File: config.mk
export PLATFORM = ihp-sg13g2
export DESIGN_NAME = if_fetcher_flat
export DESIGN_NICKNAME = d
export VERILOG_FILES = /design/src/rtl/if_fetcher_pkg.sv /design/src/rtl/if_fetcher_if.sv /design/src/rtl/if_fetcher_instr_queue.sv /design/src/rtl/if_fetcher.sv /design/src/flat_wrapper.sv
export SDC_FILE = /design/constraint.sdc
export NUM_CORES = 1
export LEC_CHECK = 0
export ABC_AREA = 0
export BUFFER_PORTS_ARGS = -buffer_cell sg13g2_buf_1
export CAP_MARGIN = 20
export CORE_ASPECT_RATIO = 0.5
export CORE_MARGIN = 24
export CORE_UTILIZATION = 66
export DETAILED_ROUTE_END_ITERATION = 12
export GPL_ROUTABILITY_DRIVEN = 0
export PLACE_DENSITY = 0.88
export SLEW_MARGIN = 20
export SYNTH_ARGS = -nofsm -noshare
export SYNTH_HDL_FRONTEND = slang
export SYNTH_SLANG_ARGS = --single-unit
File: constraint.sdc
create_clock -name clk -period 3.9 [get_ports clk]
set_input_delay 0.195 -clock clk [delete_from_list [all_inputs] [get_ports clk]]
set_output_delay 0.195 -clock clk [all_outputs]
set_load 0.05 [all_outputs]
File: src/rtl/if_fetcher_pkg.sv
// Shared types, constants and the static branch predictor for the fetch stage.
package if_fetcher_pkg;

  localparam int         IQ_DEPTH_DEFAULT = 16;
  localparam int         IQ_IDX_W_DEFAULT = 4;
  localparam logic [6:0] OPCODE_JAL       = 7'b1101111;

  typedef enum logic {
    ST_RUN   = 1'b0,
    ST_DRAIN = 1'b1
  } fetch_state_e;

  typedef struct packed {
    logic [31:0] pc;
    logic [31:0] instr;
    logic [31:0] pred_pc;
  } iq_entry_t;

  // JAL is the only statically predicted control transfer; everything else falls through.
  function automatic logic [31:0] predict_next_pc(input logic [31:0] pc, input logic [31:0] instr);
    logic [31:0] imm;
    imm = {{11{instr[31]}}, instr[31], instr[19:12], instr[20], instr[30:21], 1'b0};
    if (instr[6:0] == OPCODE_JAL) return pc + imm;
    return pc + 32'd4;
  endfunction

endpackage

File: src/rtl/if_fetcher_if.sv
// Fetch-stage bus: icache request/response, decoder-facing queue head and redirect.
interface if_fetcher_if;

  logic        rdy_to_icache;
  logic [31:0] pc_to_icache;
  logic        instr_valid_from_icache;
  logic [31:0] instr_from_icache;
  logic        iq_valid;
  logic [31:0] iq_instr;
  logic [31:0] iq_pc;
  logic [31:0] iq_pred_pc;
  logic        dec_pop;
  logic        jump_en;
  logic [31:0] jump_pc;

  modport master (
    output rdy_to_icache, pc_to_icache, iq_valid, iq_instr, iq_pc, iq_pred_pc,
    input  instr_valid_from_icache, instr_from_icache, dec_pop, jump_en, jump_pc
  );

  modport slave (
    input  rdy_to_icache, pc_to_icache, iq_valid, iq_instr, iq_pc, iq_pred_pc,
    output instr_valid_from_icache, instr_from_icache, dec_pop, jump_en, jump_pc
  );

endinterface

File: src/rtl/if_fetcher_instr_queue.sv
// Circular instruction queue of {pc, instr, pred_pc}; flush empties it in one cycle.
module if_fetcher_instr_queue
  import if_fetcher_pkg::*;
#(
  parameter int DEPTH = IQ_DEPTH_DEFAULT,
  parameter int IDX_W = IQ_IDX_W_DEFAULT
) (
  input  logic      clk,
  input  logic      rst,
  input  logic      push,
  input  logic      pop,
  input  logic      flush,
  input  iq_entry_t push_data,
  output logic      full,
  output logic      empty,
  output iq_entry_t head_data
);

  iq_entry_t        mem_q [DEPTH];
  logic [IDX_W-1:0] head_q, head_d;
  logic [IDX_W-1:0] tail_q, tail_d;
  logic [IDX_W:0]   count_q, count_d;
  logic             do_push, do_pop;

  assign full      = (count_q == (IDX_W+1)'(DEPTH));
  assign empty     = (count_q == '0);
  assign head_data = mem_q[head_q];

  // Pointers are IDX_W wide, so they wrap modulo DEPTH on their own.
  always_comb begin
    do_push = push & ~full & ~flush;
    do_pop  = pop & ~empty & ~flush;
    head_d  = head_q;
    tail_d  = tail_q;
    count_d = count_q;
    if (flush) begin
      head_d  = '0;
      tail_d  = '0;
      count_d = '0;
    end else begin
      if (do_push) tail_d = tail_q + IDX_W'(1);
      if (do_pop)  head_d = head_q + IDX_W'(1);
      count_d = count_q + (IDX_W+1)'(do_push) - (IDX_W+1)'(do_pop);
    end
  end

  always_ff @(posedge clk) begin
    if (rst) begin
      head_q  <= '0;
      tail_q  <= '0;
      count_q <= '0;
    end else begin
      head_q  <= head_d;
      tail_q  <= tail_d;
      count_q <= count_d;
    end
  end

  always_ff @(posedge clk) begin
    if (do_push) mem_q[tail_q] <= push_data;
  end

endmodule

File: src/rtl/if_fetcher.sv
// Instruction fetch stage: owns the fetch PC, predicts JALs and feeds the decoder queue.
//
// state    | meaning
// ST_RUN   | normal fetch; hits are enqueued and pc advances to the prediction
// ST_DRAIN | redirect arrived during a refill; hold pc until the refill returns, then jump
module if_fetcher
  import if_fetcher_pkg::*;
#(
  parameter int          IQ_DEPTH = IQ_DEPTH_DEFAULT,
  parameter int          IQ_IDX_W = IQ_IDX_W_DEFAULT,
  parameter logic [31:0] RESET_PC = 32'h0
) (
  input logic          clk,
  input logic          rst,
  input logic          rdy,
  if_fetcher_if.master bus
);

  fetch_state_e state_q;
  logic [31:0]  pc_q;
  logic [31:0]  pending_q;
  logic [31:0]  pred_pc;
  logic         iq_full, iq_empty;
  logic         miss, accept, iq_pop, iq_flush;
  iq_entry_t    push_entry, head_entry;

  assign pred_pc    = predict_next_pc(pc_q, bus.instr_from_icache);
  assign push_entry = '{pc: pc_q, instr: bus.instr_from_icache, pred_pc: pred_pc};

  assign bus.rdy_to_icache = (state_q == ST_DRAIN) | ~iq_full;
  assign bus.pc_to_icache  = pc_q;
  assign bus.iq_valid      = ~iq_empty;
  assign bus.iq_pc         = head_entry.pc;
  assign bus.iq_instr      = head_entry.instr;
  assign bus.iq_pred_pc    = head_entry.pred_pc;

  assign miss     = bus.rdy_to_icache & ~bus.instr_valid_from_icache;
  assign accept   = rdy & bus.rdy_to_icache & bus.instr_valid_from_icache &
                    (state_q == ST_RUN) & ~bus.jump_en & ~iq_full;
  assign iq_pop   = rdy & bus.dec_pop & ~bus.jump_en;
  assign iq_flush = rdy & bus.jump_en;

  // pc must stay put while a refill is outstanding: the icache latched its index/tag.
  always_ff @(posedge clk) begin
    if (rst) begin
      state_q   <= ST_RUN;
      pc_q      <= RESET_PC;
      pending_q <= '0;
    end else if (rdy) begin
      case (state_q)
        ST_RUN: begin
          if (bus.jump_en) begin
            if (miss) begin
              pending_q <= bus.jump_pc;
              state_q   <= ST_DRAIN;
            end else begin
              pc_q <= bus.jump_pc;
            end
          end else if (accept) begin
            pc_q <= pred_pc;
          end
        end
        ST_DRAIN: begin
          if (bus.instr_valid_from_icache) begin
            pc_q    <= bus.jump_en ? bus.jump_pc : pending_q;
            state_q <= ST_RUN;
          end else if (bus.jump_en) begin
            pending_q <= bus.jump_pc;
          end
        end
      endcase
    end
  end

  if_fetcher_instr_queue #(
    .DEPTH (IQ_DEPTH),
    .IDX_W (IQ_IDX_W)
  ) u_instr_queue (
    .clk       (clk),
    .rst       (rst),
    .push      (accept),
    .pop       (iq_pop),
    .flush     (iq_flush),
    .push_data (push_entry),
    .full      (iq_full),
    .empty     (iq_empty),
    .head_data (head_entry)
  );

endmodule
File: src/flat_wrapper.sv
// flat-port wrapper written by rule: the top's interface ports become plain ports
module if_fetcher_flat import if_fetcher_pkg::*;
#(
  parameter int          IQ_DEPTH = IQ_DEPTH_DEFAULT,
  parameter int          IQ_IDX_W = IQ_IDX_W_DEFAULT,
  parameter logic [31:0] RESET_PC = 32'h0
)
  (clk, rst, rdy, bus_rdy_to_icache, bus_pc_to_icache, bus_iq_valid, bus_iq_instr, bus_iq_pc, bus_iq_pred_pc, bus_instr_valid_from_icache, bus_instr_from_icache, bus_dec_pop, bus_jump_en, bus_jump_pc);
  if_fetcher_if bus_i ();
  input logic clk;
  input logic rst;
  input logic rdy;
  output wire logic [$bits(bus_i.rdy_to_icache)-1:0] bus_rdy_to_icache;
  output wire logic [$bits(bus_i.pc_to_icache)-1:0] bus_pc_to_icache;
  output wire logic [$bits(bus_i.iq_valid)-1:0] bus_iq_valid;
  output wire logic [$bits(bus_i.iq_instr)-1:0] bus_iq_instr;
  output wire logic [$bits(bus_i.iq_pc)-1:0] bus_iq_pc;
  output wire logic [$bits(bus_i.iq_pred_pc)-1:0] bus_iq_pred_pc;
  input wire logic [$bits(bus_i.instr_valid_from_icache)-1:0] bus_instr_valid_from_icache;
  input wire logic [$bits(bus_i.instr_from_icache)-1:0] bus_instr_from_icache;
  input wire logic [$bits(bus_i.dec_pop)-1:0] bus_dec_pop;
  input wire logic [$bits(bus_i.jump_en)-1:0] bus_jump_en;
  input wire logic [$bits(bus_i.jump_pc)-1:0] bus_jump_pc;
  assign bus_rdy_to_icache = bus_i.rdy_to_icache;
  assign bus_pc_to_icache = bus_i.pc_to_icache;
  assign bus_iq_valid = bus_i.iq_valid;
  assign bus_iq_instr = bus_i.iq_instr;
  assign bus_iq_pc = bus_i.iq_pc;
  assign bus_iq_pred_pc = bus_i.iq_pred_pc;
  assign bus_i.instr_valid_from_icache = bus_instr_valid_from_icache;
  assign bus_i.instr_from_icache = bus_instr_from_icache;
  assign bus_i.dec_pop = bus_dec_pop;
  assign bus_i.jump_en = bus_jump_en;
  assign bus_i.jump_pc = bus_jump_pc;
  if_fetcher #(.IQ_DEPTH(IQ_DEPTH), .IQ_IDX_W(IQ_IDX_W), .RESET_PC(RESET_PC)) u_core (.clk(clk), .rst(rst), .rdy(rdy), .bus(bus_i));
endmodule
# Yosys cells after proc, flatten, opt, wreduce, memory -nomap -nowiden
# Memory sizes are Yosys's and may differ from the RTL's. A register that Yosys moved wholly into a read port is not among the register bits.
# Index checks and enable logic that the tools add are counted.
[totals]
ff_bits = 78
ramBits = 1536
input_bits = 70
output_inout_bits = 130
elab_cells = 66
memories = 1
[mem_list]
columns = ["name", "depth", "word_bits", "rd", "rd_clocked_by_memory_dff", "wr", "line_no", "source"]
rows = [
  ["u_core.u_instr_queue.mem_q", 16, 96, 1, 1, 1, "if_fetcher_instr_queue.sv:19", "iq_entry_t mem_q [DEPTH];"],
]
[classes]
addsub = 6
n_eq_ne = 8
n_mux = 21
bitwise = 20
reduce_logical = 4
[op_table]
columns = ["operator", "n"]
rows = [
  ["$mux W32", 10],
  ["$pmux W32 S2", 2],
  ["$add A32 B3 Y32 const B", 1],
  ["$add A32 B32 Y32", 1],
  ["$and A1 B1 Y1", 13],
  ["$add A4 B1 Y4 const B", 2],
  ["$mux W4", 2],
  ["$reduce_and A4 Y1", 2],
  ["$eq A7 B7 Y1 const B", 1],
  ["$mux W1", 6],
  ["$ne A2 B2 Y1 const B", 3],
  ["$ne A3 B3 Y1 const B", 2],
  ["$not A1 Y1", 6],
  ["$add A5 B1 Y5", 1],
  ["$eq A5 B5 Y1 const B", 1],
  ["$logic_not A5 Y1", 1],
  ["$sub A5 B1 Y5", 1],
  ["$ne A2 B1 Y1 const B", 1],
  ["$pmux W1 S2", 1],
  ["$reduce_or A2 Y1", 1],
  ["$or A1 B1 Y1", 1],
]

# Logic depth before layout (Yosys ltp)
# Gate-level depths: netlist (run 1).
[depth]
depth_word = 12
ltp_mapped = 19
ltp_nobuf = 11

# Hierarchy
# From an unflattened synthesis (run 1), not the netlist that was laid out.
[unflattened]
hier_cells = 5322
hier_area_um2 = 142927.0
[by_module_without_submodules]
columns = ["module", "n_inst", "cells_per_inst", "area_each_um2", "seq_area_each_um2"]
rows = [
  ["if_fetcher_instr_queue", 1, 4398, 130968.8, 76079.6],
  ["if_fetcher", 1, 924, 11958.2, 3184.3],
]

# Worst setup path before layout (run 1)
# Ideal clock, no wire load.
[synth_path]
kind = "flip-flop to flip-flop"
from = "reg u_core.pc_q[2] (netlist: u_core.bus.pc_to_icache[2])"
to = "mem u_core.u_instr_queue.mem_q[2][15] in the netlist's numbering"
setup_ns = 0.124
arrival_time_ns = 2.114
t_required_ns = 3.776
path_slack_ns = 1.663
path_stages_with_launch = 20
period_less_slack_ns = 2.237
path_cell_list = "dfrbpq_1 > buf_8 > nor2_1 > o21ai_1 > buf_2 > a21o_1 > buf_4 > and2_1 > buf_8 > a221oi_1 > buf_4 > a221oi_1 > buf_4 > or4_1 > nand4_1 > nor2b_1 > xnor2_1 > buf_8 > buf_16 > o21ai_1"
[synth_between]
elab_chain_len = 3
elab_cells_between_ends = 4
[synth_rtl]
columns = ["element", "line_no", "source"]
rows = [
  ["start: declaration", "if_fetcher.sv:20", "logic [31:0] pc_q;"],
  ["start signal: assignment", "if_fetcher.sv:57", "pc_q <= bus.jump_pc;"],
  ["start signal: assignment", "if_fetcher.sv:60", "pc_q <= pred_pc;"],
  ["start signal: assignment", "if_fetcher.sv:65", "pc_q <= bus.jump_en ? bus.jump_pc : pending_q;"],
  ["$add A32 B32 Y32", "if_fetcher_pkg.sv:23", "if (instr[6:0] == OPCODE_JAL) return pc + imm;"],
  ["$mux W32", "if_fetcher_pkg.sv:23", ""],
  ["$mux W32 (*)", "if_fetcher_pkg.sv:24", "return pc + 32'd4;"],
  ["end: declaration", "if_fetcher_instr_queue.sv:19", ""],
]
# Mark *: on every way between the ends. The rest lies on a longest branch, timed or not. The select of a mux whose other input is x is not followed.

# Worst setup path in the final report (run 1)
[layout_path]
from = "reg u_core.u_instr_queue.count_q[0]"
to = "mem u_core.u_instr_queue.mem_q[2][47] in the netlist's numbering"
[layout_between]
elab_chain_len = 12
[layout_rtl]
columns = ["element", "line_no", "source"]
rows = [
  ["start: declaration", "if_fetcher_instr_queue.sv:22", "logic [IDX_W:0] count_q, count_d;"],
  ["start signal: assignment", "if_fetcher_instr_queue.sv:55", "count_q <= count_d;"],
  ["$eq A5 B5 Y1 (*)", "if_fetcher_instr_queue.sv:25", "assign full = (count_q == (IDX_W+1)'(DEPTH));"],
  ["$not A1 Y1 (*)", "if_fetcher_instr_queue.sv:31, if_fetcher.sv:30, if_fetcher.sv:39", ""],
  ["$or A1 B1 Y1", "if_fetcher.sv:30", "assign bus.rdy_to_icache = (state_q == ST_DRAIN) | ~iq_full;"],
  ["$and A1 B1 Y1 (3 in a row)", "if_fetcher.sv:38", "assign accept = rdy & bus.rdy_to_icache & bus.instr_valid_from_icache &"],
  ["$and A1 B1 Y1 (2 in a row)", "if_fetcher.sv:39", "(state_q == ST_RUN) & ~bus.jump_en & ~iq_full;"],
  ["$and A1 B1 Y1 (*) (2 in a row)", "if_fetcher_instr_queue.sv:31", "do_push = push & ~full & ~flush;"],
  ["$mux W1 (*)", "if_fetcher_instr_queue.sv:60", "if (do_push) mem_q[tail_q] <= push_data;"],
  ["$mux W1 (not written as such) (*)", "if_fetcher_instr_queue.sv:60", ""],
]
# Mark *: on every way between the ends. The rest lies on a longest branch, timed or not.

==> reports/metrics.csv, run 1 <==
stage,metric,value,unit
floorplan,die_height,371,µm
timing,fin_tns_setup,0,ns
setup_path,critPathMaxStageDelay,0.69,ns
power_and_ir_drop,power.share.clock,0.378,
detailed_routing,vias,60696,
clock_tree,ctsLongestPathBuffers,4,
logic_synthesis,synth_commonest_cells,"dfrbpq_1 (1602), nand2_1 (1022), o21ai_1 (938)",
setup_path,path_max_fanout,8,
flow_run,maxCapViolations,0,
detailed_routing,routed.top_layer,Metal5,
detailed_routing,drt_first_pass_iters,5,
floorplan,num_tap_cells,0,
setup_path,cp-end-kind,flop,
grt,grt.overflow.total,0,
timing,setup_slack,0.748,ns
layout,syn2layout_area_growth,18.6,%
timing,clock-skew-final,0.0263,ns
placement,dp_hpwl,219000,µm
power_and_ir_drop,ir_drop,10300,µV
power_and_ir_drop,p_sw,0.00672,W
clock_tree,htreeDepth,5,
power_and_ir_drop,leakagePower,3960,nW
detailed_routing,ant_nets,0,
logic_synthesis,synth_area_leaders,"dfrbpq_1 (57%), mux4_1 (13%), mux2_1 (8.4%), o21ai_1 (6.2%), nand2_1 (5.4%)",
timing,rsz0062_at_grt,no,
layout,fin_util,0.797,
setup_path,reg2reg_depth,8,
clock_tree,clkSinkCount,1602,
setup_path,crit_buf_inv,2,
timing,finalHoldViolations,0,
logic_synthesis,synth_top_area_share,0.569,
detailed_routing,vias_per_cell,7.24,
clock_tree,root_buffer,buf_16,
logic_synthesis,ys_types,41,
setup_path,start_kind,flop,
detailed_routing,detail_route.wl_per_cell,41.9,µm
hold_path,hp-start,bus_instr_valid_from_icache,
clock_tree,clk_latency,0.45,ns
timing,fin_crit_sh,0.808,
logic_synthesis,synth_cells,6133,
timing,setup_violations,0,
power_and_ir_drop,netSwitchingFraction,0.170,
logic_synthesis,postSynthAreaPerCell,22.5,µm²
power_and_ir_drop,combPwrFrac,0.047,
logic_synthesis,yosysMostFrequentCell,dfrbpq_1,
floorplan,rows,84,
setup_path,crit_arrival,3.42,ns
setup_path,cp_cell_sequence,nor4_1 > nand2_1 > nand4_1 > nor3_1 > nand2_1 > buf_1 > buf_1 > o21ai_1,
setup_path,cpLargestDelayFamily,simple AND/OR/NAND/NOR gates,
timing,fmax,317,MHz
grt,grt_start_max_net_pins,17,
grt,grt_pass1_vias,58877,
timing,slew_headroom,0.670,
power_and_ir_drop,seqPwrFrac,0.575,
grt,track_usage,0.169,
timing,slew_viol_final,0,
floorplan,dieArea,258000,µm²
logic_synthesis,yosys_warnings,1,
placement,placedCellCount,8077,
setup_path,critical_path.slowest_cell,nand2_1,
run_status,status,"finished, violations left",
placement,preCtsSetupSlack,0.927,ns
logic_synthesis,synth-seq-area-share,0.569,
floorplan,io_pins,200,
power_and_ir_drop,power_density,242,nW/µm²
setup_path,cp.depth,8,
detailed_routing,drt_iter0_markers,6145,
grt,grt_pass1_wl,506000,µm
grt,antenna_found_initial,0,
clock_tree,postCtsSetupBuffers,0,
placement,placed_cell_area,151000,µm²
setup_path,r2r-start,u_core.u_instr_queue.count_q[0],
placement,numPortBuffers,199,
timing,drv_fanout,2,
layout,nNetsFinal,8449,
logic_synthesis,synth_top_area_cell,dfrbpq_1,
setup_path,worst-endpoint-required,4.17,ns
clock_tree,cts_tree,built,
floorplan,start_util,0.672,
layout,layout-drive-gt1-share,0.0409,
run_status,violations,max-fanout violations,
timing,period_needed,3.15,ns
setup_path,startpoint,u_core.u_instr_queue.count_q[0],
detailed_routing,drt-metal2-wl,167000,µm
power_and_ir_drop,p_int,0.0329,W
layout,fin_area,163000,µm²
layout,finalNonFillerCells,8388,
hold_path,min_path_cells,3,
detailed_routing,wl_metal3,139000,µm
hold_path,hp-class,primary input to flop,
logic_synthesis,netlist_area,138000,µm²
detailed_routing,drc_errors,0,
setup_path,path_class,flop to flop,
logic_synthesis,ys_ff_latch,1602,
clock_tree,clk_pin_slew,0.03,ns
floorplan,die_w,694,µm
clock_tree,cts_buffers,250,
logic_synthesis,ys.flop_type,dfrbpq_1,
timing,worst_pin_slew,0.827,ns
detailed_routing,wl_metal4,43700,µm
floorplan,core_region_area,205000,µm²
detailed_routing,wl,351000,µm
-- sequential cells by signal, indices dropped and copies added, names as in the netlist, named ones only --
signal and flops:
u_core.pending_q 32, u_core.state_q 1, u_core.bus.pc_to_icache 32, u_core.u_instr_queue.count_q 5, u_core.u_instr_queue.mem_q 1520, u_core.u_instr_queue.tail_q 4
u_core.u_instr_queue.head_q 4
-- layout make-up --
type | count | area [µm²]
Sequential cell | 1602 | 78500
Multi-Input combinational cell | 3749 | 52500
Fill cell | 6282 | 41700
Clock buffer | 260 | 11800
Tie cell | 1602 | 11600
Timing Repair Buffer | 1129 | 8830
Inverter | 45 | 259
Antenna cell | 1 | 5.44
-- cells in the final DEF, fill, tap and decap left out, types with 5 or more instances in the layout --
cell / n
buf_2: 42
nor3_1: 48
mux4_1: 475
tiehi: 1602
nand2b_1: 14
or4_1: 8
nand4_1: 19
and3_1: 11
a21o_1: 24
nor2_1: 126
or3_1: 21
dlygate4sd3_1: 50
nand2_1: 1022
nand3_1: 82
dfrbpq_1: 1602
xor2_1: 24
a21oi_2: 5
nor4_2: 5
a21oi_1: 125
a221oi_1: 20
or2_1: 10
nor4_1: 11
buf_4: 10
o21ai_1: 938
nand3b_1: 6
buf_1: 1025
and2_1: 36
a22oi_1: 12
buf_16: 260
xnor2_1: 32
inv_1: 41
mux2_1: 641
and4_1: 8
nor3_2: 6
nor2b_1: 11
-- metal layers --
layer,GRT usage,vias to the layer above
Metal5,0.000156,-
Metal4,0.0359,182
Metal3,0.240,4828
Metal2,0.423,29299
Metal1,-,26387
-- power groups by stage --
stage	Clock (W)	Sequential (W)	Combinational [W]
2_1_floorplan	0	0.0229	0.00126
3_3_place_gp	0	0.0229	0.00165
3_5_place_dp	0	0.0229	0.00167
4_1_cts	0.0148	0.0228	0.00175
5_1_grt	0.0154	0.0228	0.00197
6_report	0.0150	0.0228	0.00186
-- worst reg2reg max path, stage by stage, from the launching register on --
cell and delay [ns]:
dfrbpq_1 0.24, nor4_1 0.11, nand2_1 0.10, nand4_1 0.51
nor3_1 0.48, nand2_1 0.69, buf_1 0.32, buf_1 0.29
o21ai_1 0.24
-- kinds of logic after synthesis --
family,synth area share
AOI/OAI and AO/OA,0.0758
xor gates and xnor gates,0.00590
buffers and inverters,0.0497
DFF,0.569
muxes,0.216
other,0.0000527
and+or+nand+nor,0.0835
-- repair_timing --
action,in CTS,in global routing
hold buffers,50,0
resized for setup,0,0
hold endpoints to repair,79,0
-- metrics by stage --
step | power (W) | hold WS, ns
2_1_floorplan | 0.0242 | 0.262
3_3_place_gp | 0.0246 | 0.270
3_5_place_dp | 0.0246 | 0.275
4_1_cts | 0.0393 | 0.0176
5_1_grt | 0.0402 | 0.0571
6_report | 0.0396 | 0.131
-- final timing paths --
check	end	slack [ns]
worst max-delay path	u_core.u_instr_queue.mem_q[2][47]	0.75
worst min-delay path	u_core.state_q	0.13
worst max register to register	u_core.u_instr_queue.mem_q[2][47]	0.75
worst min register to register	u_core.u_instr_queue.mem_q[0][86]	0.28
Note: power is estimated with default switching activity, not from simulation.
==> run 2, diff against run 1 <==
--- a/config.mk
+++ b/config.mk
@@ -5,15 +5,15 @@
 export SDC_FILE = /design/constraint.sdc
 export NUM_CORES = 1
 export LEC_CHECK = 0
-export ABC_AREA = 0
+export ABC_AREA = 1
 export BUFFER_PORTS_ARGS = -buffer_cell sg13g2_buf_1
 export CAP_MARGIN = 20
 export CORE_ASPECT_RATIO = 0.5
 export CORE_MARGIN = 24
-export CORE_UTILIZATION = 66
+export CORE_UTILIZATION = 61
 export DETAILED_ROUTE_END_ITERATION = 12
 export GPL_ROUTABILITY_DRIVEN = 0
-export PLACE_DENSITY = 0.88
+export PLACE_DENSITY = 0.82
 export SLEW_MARGIN = 20
 export SYNTH_ARGS = -nofsm -noshare
 export SYNTH_HDL_FRONTEND = slang
==> constraint.sdc (replaced) <==
create_clock -name clk -period 3.3 [get_ports clk]
set_input_delay 0.165 -clock clk [delete_from_list [all_inputs] [get_ports clk]]
set_output_delay 0.165 -clock clk [all_outputs]
set_load 0.05 [all_outputs]
==> reports/metrics.csv, run 2 <==
stage,metric,value,unit,change
run_status,status,"finished, violations left",,
run_status,violations,"max-fanout violations, negative setup slack",,
timing,finalHoldViolations,0,,unchanged
power_and_ir_drop,leakagePower,4650,nW,+17%
logic_synthesis,netlist_area,141000,µm²,+2.2%
timing,drv_fanout,1,,-1
layout,fin_area,172000,µm²,+5.1%
grt,track_usage,0.151,,-0.0181
grt,grt_start_max_net_pins,17,,unchanged
floorplan,rows,89,,+6.0%
setup_path,crit_top_cell,nor2_2,,
setup_path,crit_buf_inv,13,,+11
floorplan,die_w,728,µm,+4.8%
logic_synthesis,synth_compound_area_frac,0.188,,+0.112
grt,grt_pass1_vias,69691,,+18%
detailed_routing,drt_first_pass_iters,5,,unchanged
placement,preCtsSetupSlack,-0.0759,ns,-1.00 ns
floorplan,num_tap_cells,0,,unchanged
floorplan,die_height,388,µm,+4.5%
power_and_ir_drop,power_density,280,nW/µm²,+16%
timing,slew_headroom,0.655,,-0.0154
clock_tree,clk_latency,0.45,ns,about the same
placement,dp_hpwl,257000,µm,+17%
layout,fillerInstances,9477,,+51%
timing,clock-skew-final,0.0288,ns,+0.00244 ns
logic_synthesis,synth_area_leaders,"dfrbpq_1 (56%), o21ai_1 (11%), nand2_1 (8.6%), a21oi_1 (6.6%), nand3_1 (4.6%)",,
setup_path,worst-endpoint-required,3.60,ns,-0.57 ns
placement,numPortBuffers,199,,unchanged
flow_run,maxCapViolations,0,,unchanged
clock_tree,root_buffer,buf_16,,
power_and_ir_drop,p_int,0.0396,W,+20%
power_and_ir_drop,power.share.clock,0.361,,-0.017
setup_path,start_kind,flop,,
detailed_routing,vias,72492,,+19%
setup_path,crit_arrival,3.82,ns,+0.40 ns
floorplan,dieArea,282000,µm²,+9.5%
setup_path,cpLargestDelayFamily,simple AND/OR/NAND/NOR gates,,
logic_synthesis,yosysMostFrequentCell,o21ai_1,,
detailed_routing,drc_errors,0,,unchanged
power_and_ir_drop,netSwitchingFraction,0.179,,+0.00879
logic_synthesis,postSynthAreaPerCell,15.3,µm²,-32%
detailed_routing,wl,347000,µm,-1.3%
layout,layout-drive-gt1-share,0.0445,,+0.00360
timing,rsz0062_at_grt,yes,,
setup_path,cp-end-kind,flop,,
timing,worst_pin_slew,0.866,ns,+0.0385 ns
logic_synthesis,synthMuxAreaShare,0.00348,,-0.212
layout,syn2layout_area_growth,22.0,%,
logic_synthesis,synth_xor_xnor_area_share,0.00278,,-0.00312
logic_synthesis,synth_comb_area_leader,compound AO/OA/AOI/OAI gates,,
detailed_routing,vias_per_cell,6.09,,-16%
setup_path,path_class,flop to flop,,
grt,antenna_found_initial,6,,+6
timing,fin_hold_ws,0.116,ns,-0.0146 ns
layout,final_common_cell,o21ai_1,,
clock_tree,clk_pin_slew,0.03,ns,about the same
hold_path,hp-class,primary input to flop,,
logic_synthesis,yosys.area_share.simple,0.175,,+0.0911
layout,nNetsFinal,11974,,+42%
timing,fin_tns_setup,-12.56,ns,-12.56 ns
setup_path,critical_path.slowest_cell,dfrbpq_2,,
setup_path,critPathMaxStageDelay,0.19,ns,-0.50 ns
power_and_ir_drop,combPwrFrac,0.069,,+0.022
logic_synthesis,ys_types,31,,-24%
detailed_routing,detail_route.wl_per_cell,29.1,µm,-31%
logic_synthesis,ys.flop_type,dfrbpq_1,,
layout,mostFrequentLayoutCells,"o21ai_1 (1717), nand2_1 (1643), tiehi (1602)",,
setup_path,path_max_fanout,8,,unchanged
timing,setup_violations,114,,+114
logic_synthesis,synth_cells,9228,,+50%
clock_tree,htreeDepth,5,,unchanged
layout,fin_util,0.752,,-0.0447
power_and_ir_drop,ir_drop,23000,µV,+120%
grt,grt_pass1_wl,512000,µm,+1.2%
clock_tree,ctsLongestPathBuffers,4,,unchanged
timing,fmax,284,MHz,-10%
clock_tree,clkSinkCount,1602,,unchanged
timing,setup_slack,-0.217,ns,-0.965 ns
detailed_routing,drt_iter0_markers,5542,,-9.8%
floorplan,start_util,0.616,,-0.0554
logic_synthesis,synth_top_area_share,0.557,,-0.0122
timing,fin_crit_sh,1.07,,+0.257
timing,slew_viol_final,0,,unchanged
logic_synthesis,yosys_warnings,1,,unchanged
layout,largest_register_ffs,1520,,unchanged
clock_tree,cts_buffers,250,,unchanged
logic_synthesis,synth-seq-area-share,0.557,,-0.0122
logic_synthesis,synth_commonest_cells,"o21ai_1 (1717), nand2_1 (1672), dfrbpq_1 (1602)",,
logic_synthesis,synth_top_area_cell,dfrbpq_1,,
power_and_ir_drop,p_sw,0.00860,W,+28%
floorplan,core_region_area,228000,µm²,+11%
layout,largest-register,u_core.u_instr_queue.mem_q,,
detailed_routing,ant_nets,0,,unchanged
floorplan,io_pins,200,,unchanged
clock_tree,cts_tree,built,,
power_and_ir_drop,seqPwrFrac,0.570,,-0.005
placement,placed_cell_area,157000,µm²,+4.0%
grt,grt.overflow.total,0,,unchanged
logic_synthesis,ys_ff_latch,1602,,unchanged
timing,period_needed,3.52,ns,+0.365 ns
run 2: metal layers:
layer	track usage	routed length, µm	vias to the layer above
Metal1	-	-	35581
Metal2	0.340	158000	33186
Metal3	0.249	156000	3545
Metal4	0.0103	23600	180
Metal5	0.0137	9030	-
run 2: worst reg2reg max path: cells and delay by family, from the launching register on:
| kind | cells | stage delay [ns] |
|---|---|---|
| AOI/OAI and AO/OA | 2 | 0.19 |
| and+or+nand+nor | 30 | 2.34 |
| DFF | 1 | 0.19 |
| buffers and inverters | 13 | 0.64 |
run 2: worst paths after layout:
| check | cells past startpoint | end | start | slack, ns |
|---|---|---|---|---|
| hold / removal | 3 | u_core.u_instr_queue.mem_q[13][44] | bus_instr_from_icache[12] | 0.12 |
| hold reg to reg | 2 | u_core.u_instr_queue.mem_q[14][64] | u_core.u_instr_queue.mem_q[14][64] | 0.29 |
| setup / recovery | 45 | u_core.u_instr_queue.mem_q[4][31] | u_core.bus.pc_to_icache[2] | -0.22 |
| setup reg to reg | 45 | u_core.u_instr_queue.mem_q[4][31] | u_core.bus.pc_to_icache[2] | -0.22 |
run 2: layout make-up:
| type | count | area, µm² | area share |
|---|---|---|---|
| antenna | 1 | 5.44 | 0.0000317 |
| clock buffer | 260 | 11800 | 0.0686 |
| multi-input combinational | 6054 | 52300 | 0.304 |
| timing repair buffer | 1707 | 13900 | 0.0808 |
| inverter | 687 | 3780 | 0.0220 |
| tie | 1602 | 11600 | 0.0676 |
| sequential | 1602 | 78500 | 0.457 |
run 2: power by group through the flow:
stage	combinational [W]	sequential [W]	clock, W
6_report	0.00330	0.0275	0.0174
5_1_grt	0.00360	0.0275	0.0180
4_1_cts	0.00310	0.0275	0.0173
3_5_place_dp	0.00302	0.0277	0
3_3_place_gp	0.00295	0.0276	0
2_1_floorplan	0.00203	0.0276	0
run 2: cell families after synthesis:
family	count (synthesis)
AOI/OAI and AO/OA	2863
xor gates and xnor gates	27
buffers and inverters	1571
DFF	1602
muxes	27
other	1
and+or+nand+nor	3137
run 2: metrics by stage:
step | std cells | total power (W)
finish | 11913 | 0.0482
global route | 11913 | 0.0491
global placement | 11436 | 0.0306
detailed placement | 11436 | 0.0307
CTS | 11871 | 0.0479
floorplan | 10829 | 0.0296
run 2: what timing repair did:
| item | in CTS | in global routing |
|---|---|---|
| pin swaps | 8 | 43 |
| endpoints found under the hold margin | 82 | 2 |
| resized for setup | 16 | 144 |
| gates cloned | 0 | 0 |
| hold buffers | 51 | 1 |
| setup buffers | 124 | 70 |
| endpoints found under the setup margin | 61 | 325 |
==> run 3, diff against run 2 <==
==> constraint.sdc (replaced) <==
create_clock -name clk -period 3.82 [get_ports clk]
set_input_delay 0.191 -clock clk [delete_from_list [all_inputs] [get_ports clk]]
set_output_delay 0.191 -clock clk [all_outputs]
set_load 0.05 [all_outputs]
==> reports/metrics.csv, run 3 (synthesized netlist as in run 2, its figures left out) <==
stage,metric,value,unit,change
layout,fin_area,169000,µm²,-1.5%
setup_path,r2r-start,u_core.bus.pc_to_icache[2],,
timing,drv_fanout,1,,unchanged
timing,setup_violations,0,,-100%
layout,mostFrequentLayoutCells,"o21ai_1 (1717), nand2_1 (1668), tiehi (1602)",,
setup_path,r2r_setup_slack,0.08,ns,+0.30 ns
timing,fmax,268,MHz,-5.9%
setup_path,critical_path.slowest_cell,dfrbpq_1,,
power_and_ir_drop,power_density,245,nW/µm²,-13%
grt,grt.overflow.total,0,,unchanged
setup_path,crit_top_cell,nor2_2,,
timing,setup_slack,0.0845,ns,+0.301 ns
timing,period_needed,3.74,ns,+0.219 ns
power_and_ir_drop,combPwrFrac,0.065,,-0.004
timing,fin_tns_setup,0,ns,+12.56 ns
power_and_ir_drop,power.share.clock,0.363,,+0.002
grt,grt_pass1_wl,507000,µm,-0.93%
power_and_ir_drop,seqPwrFrac,0.572,,+0.002
clock_tree,clk_latency,0.45,ns,about the same
setup_path,start_kind,flop,,
floorplan,num_tap_cells,0,,unchanged
floorplan,core_region_area,228000,µm²,unchanged
floorplan,die_w,728,µm,unchanged
setup_path,path_max_fanout,8,,unchanged
power_and_ir_drop,p_sw,0.00739,W,-14%
timing,clock-skew-final,0.0289,ns,+0.000120 ns
setup_path,crit_arrival,4.04,ns,+0.22 ns
flow_run,maxCapViolations,0,,unchanged
layout,largest-register,u_core.u_instr_queue.mem_q,,
placement,preCtsSetupSlack,0.0636,ns,+0.140 ns
detailed_routing,drt_iter0_markers,5241,,-5.4%
clock_tree,cts_tree,built,,
layout,layout-drive-gt1-share,0.0314,,-0.0131
detailed_routing,ant_nets,0,,unchanged
setup_path,startpoint,u_core.bus.pc_to_icache[2],,
setup_path,worst-endpoint-required,4.12,ns,+0.52 ns
floorplan,rows,89,,unchanged
floorplan,die_height,388,µm,unchanged
timing,slew_viol_final,0,,unchanged
floorplan,dieArea,282000,µm²,unchanged
placement,placed_cell_area,156000,µm²,-0.48%
detailed_routing,detail_route.wl_per_cell,29.2,µm,+0.15%
clock_tree,htreeDepth,5,,unchanged
power_and_ir_drop,netSwitchingFraction,0.178,,-0.000437
power_and_ir_drop,ir_drop,6350,µV,-72%
timing,fin_crit_sh,0.978,,-0.0878
layout,fillerInstances,9841,,+3.8%
clock_tree,root_buffer,buf_16,,
clock_tree,ctsLongestPathBuffers,4,,unchanged
power_and_ir_drop,p_int,0.0341,W,-14%
placement,numPortBuffers,199,,unchanged
placement,dp_hpwl,258000,µm,+0.58%
setup_path,timing.rr.end,u_core.u_instr_queue.mem_q[0][31],,
clock_tree,clkSinkCount,1602,,unchanged
detailed_routing,drt_first_pass_iters,5,,unchanged
clock_tree,clk_pin_slew,0.02,ns,about the same
timing,worst_pin_slew,1.01,ns,+0.144 ns
timing,slew_headroom,0.597,,-0.0576
timing,rsz0062_at_grt,yes,,
layout,largest_register_ffs,1520,,unchanged
detailed_routing,vias_per_cell,6.12,,+0.62%
detailed_routing,drc_errors,0,,unchanged
setup_path,path_class,flop to flop,,
layout,syn2layout_area_growth,20.2,%,
timing,finalHoldViolations,0,,unchanged
grt,grt_start_max_net_pins,17,,unchanged
grt,track_usage,0.150,,-0.000950
layout,final_common_cell,o21ai_1,,
run_status,violations,max-fanout violations,,
run_status,status,"finished, violations left",,
hold_path,hp-start,bus_instr_from_icache[8],,
hold_path,hp-class,primary input to flop,,
grt,grt_pass1_vias,69155,,-0.77%
floorplan,io_pins,200,,unchanged
setup_path,cp-end-kind,flop,,
clock_tree,cts_buffers,250,,unchanged
setup_path,critPathMaxStageDelay,0.19,ns,about the same
grt,antenna_found_initial,1,,-5
setup_path,crit_path_end,u_core.u_instr_queue.mem_q[0][31],,
detailed_routing,wl,342000,µm,-1.5%
layout,nNetsFinal,11778,,-1.6%
setup_path,reg2reg_depth,45,,unchanged
detailed_routing,vias,71766,,-1.0%
floorplan,start_util,0.616,,unchanged
power_and_ir_drop,leakagePower,4730,nW,+1.5%
run 3: cell types whose count changed in the layout (fill, tap and decap cells not counted), moves of 25 or more:
| cell | change |
|---|---|
| a21oi_1 | +47 |
| a21oi_2 | -47 |
| buf_1 | -109 |
| buf_2 | -45 |
| buf_8 | -32 |
| nand2_1 | +25 |
| nand2_2 | -25 |
run 3: worst max-delay path: cells and delay by family, from the launching register on:
family,cells,cell delay [ns]
compound gates,2,0.19
flops,1,0.19
simple gates,30,2.54
buf+inv,13,0.66
run 3: metal layers:
layer	global-route usage	wire length, µm
Metal4	0.00679	21400
Metal2	0.341	156000
Metal3	0.252	159000
Metal5	0.00889	5690
run 3: layout make-up:
class,instances,area [µm²],area share
Timing Repair Buffer,1511,11600,0.0688
Sequential cell,1602,78500,0.464
Tie cell,1602,11600,0.0687
Antenna cell,5,27.2,0.000161
Inverter,687,3770,0.0222
Clock buffer,260,11800,0.0697
Multi-Input combinational cell,6054,52000,0.307
run 3: worst min path at each step:
stage	depth (start not counted)	to	slack, ns
2_1_floorplan	2	u_core.u_instr_queue.mem_q[0][35]	0.27
3_3_place_gp	2	u_core.u_instr_queue.mem_q[12][39]	0.27
3_5_place_dp	2	u_core.pending_q[20]	0.28
4_1_cts	3	u_core.u_instr_queue.mem_q[12][54]	0.006
5_1_grt	3	u_core.u_instr_queue.mem_q[13][40]	0.04
6_report	3	u_core.u_instr_queue.mem_q[13][40]	0.10
run 3: power groups by stage:
stage	Combinational, W	Clock (W)	Sequential (W)
3_3_place_gp	0.00253	0	0.0239
6_report	0.00271	0.0151	0.0237
4_1_cts	0.00264	0.0150	0.0237
5_1_grt	0.00297	0.0156	0.0237
3_5_place_dp	0.00258	0	0.0239
2_1_floorplan	0.00175	0	0.0239
run 3: per-stage QoR:
stage	utilization	std cells	total power (W)	hold WS (ns)
global route	0.741	11717	0.0423	0.0373
detailed placement	0.684	11366	0.0265	0.279
CTS	0.739	11679	0.0413	0.00630
finish	0.741	11721	0.0415	0.103
floorplan	-	10829	0.0256	0.266
global placement	0.684	11366	0.0264	0.275
run 3: timing repair:
action / in CTS / in global routing
endpoints found under the setup margin: 28 / 110
hold buffers: 53 / 0
gates resized for setup: 1 / 22
setup buffers: 0 / 37
endpoints found under the hold margin: 88 / 0
pin swaps: 0 / 13
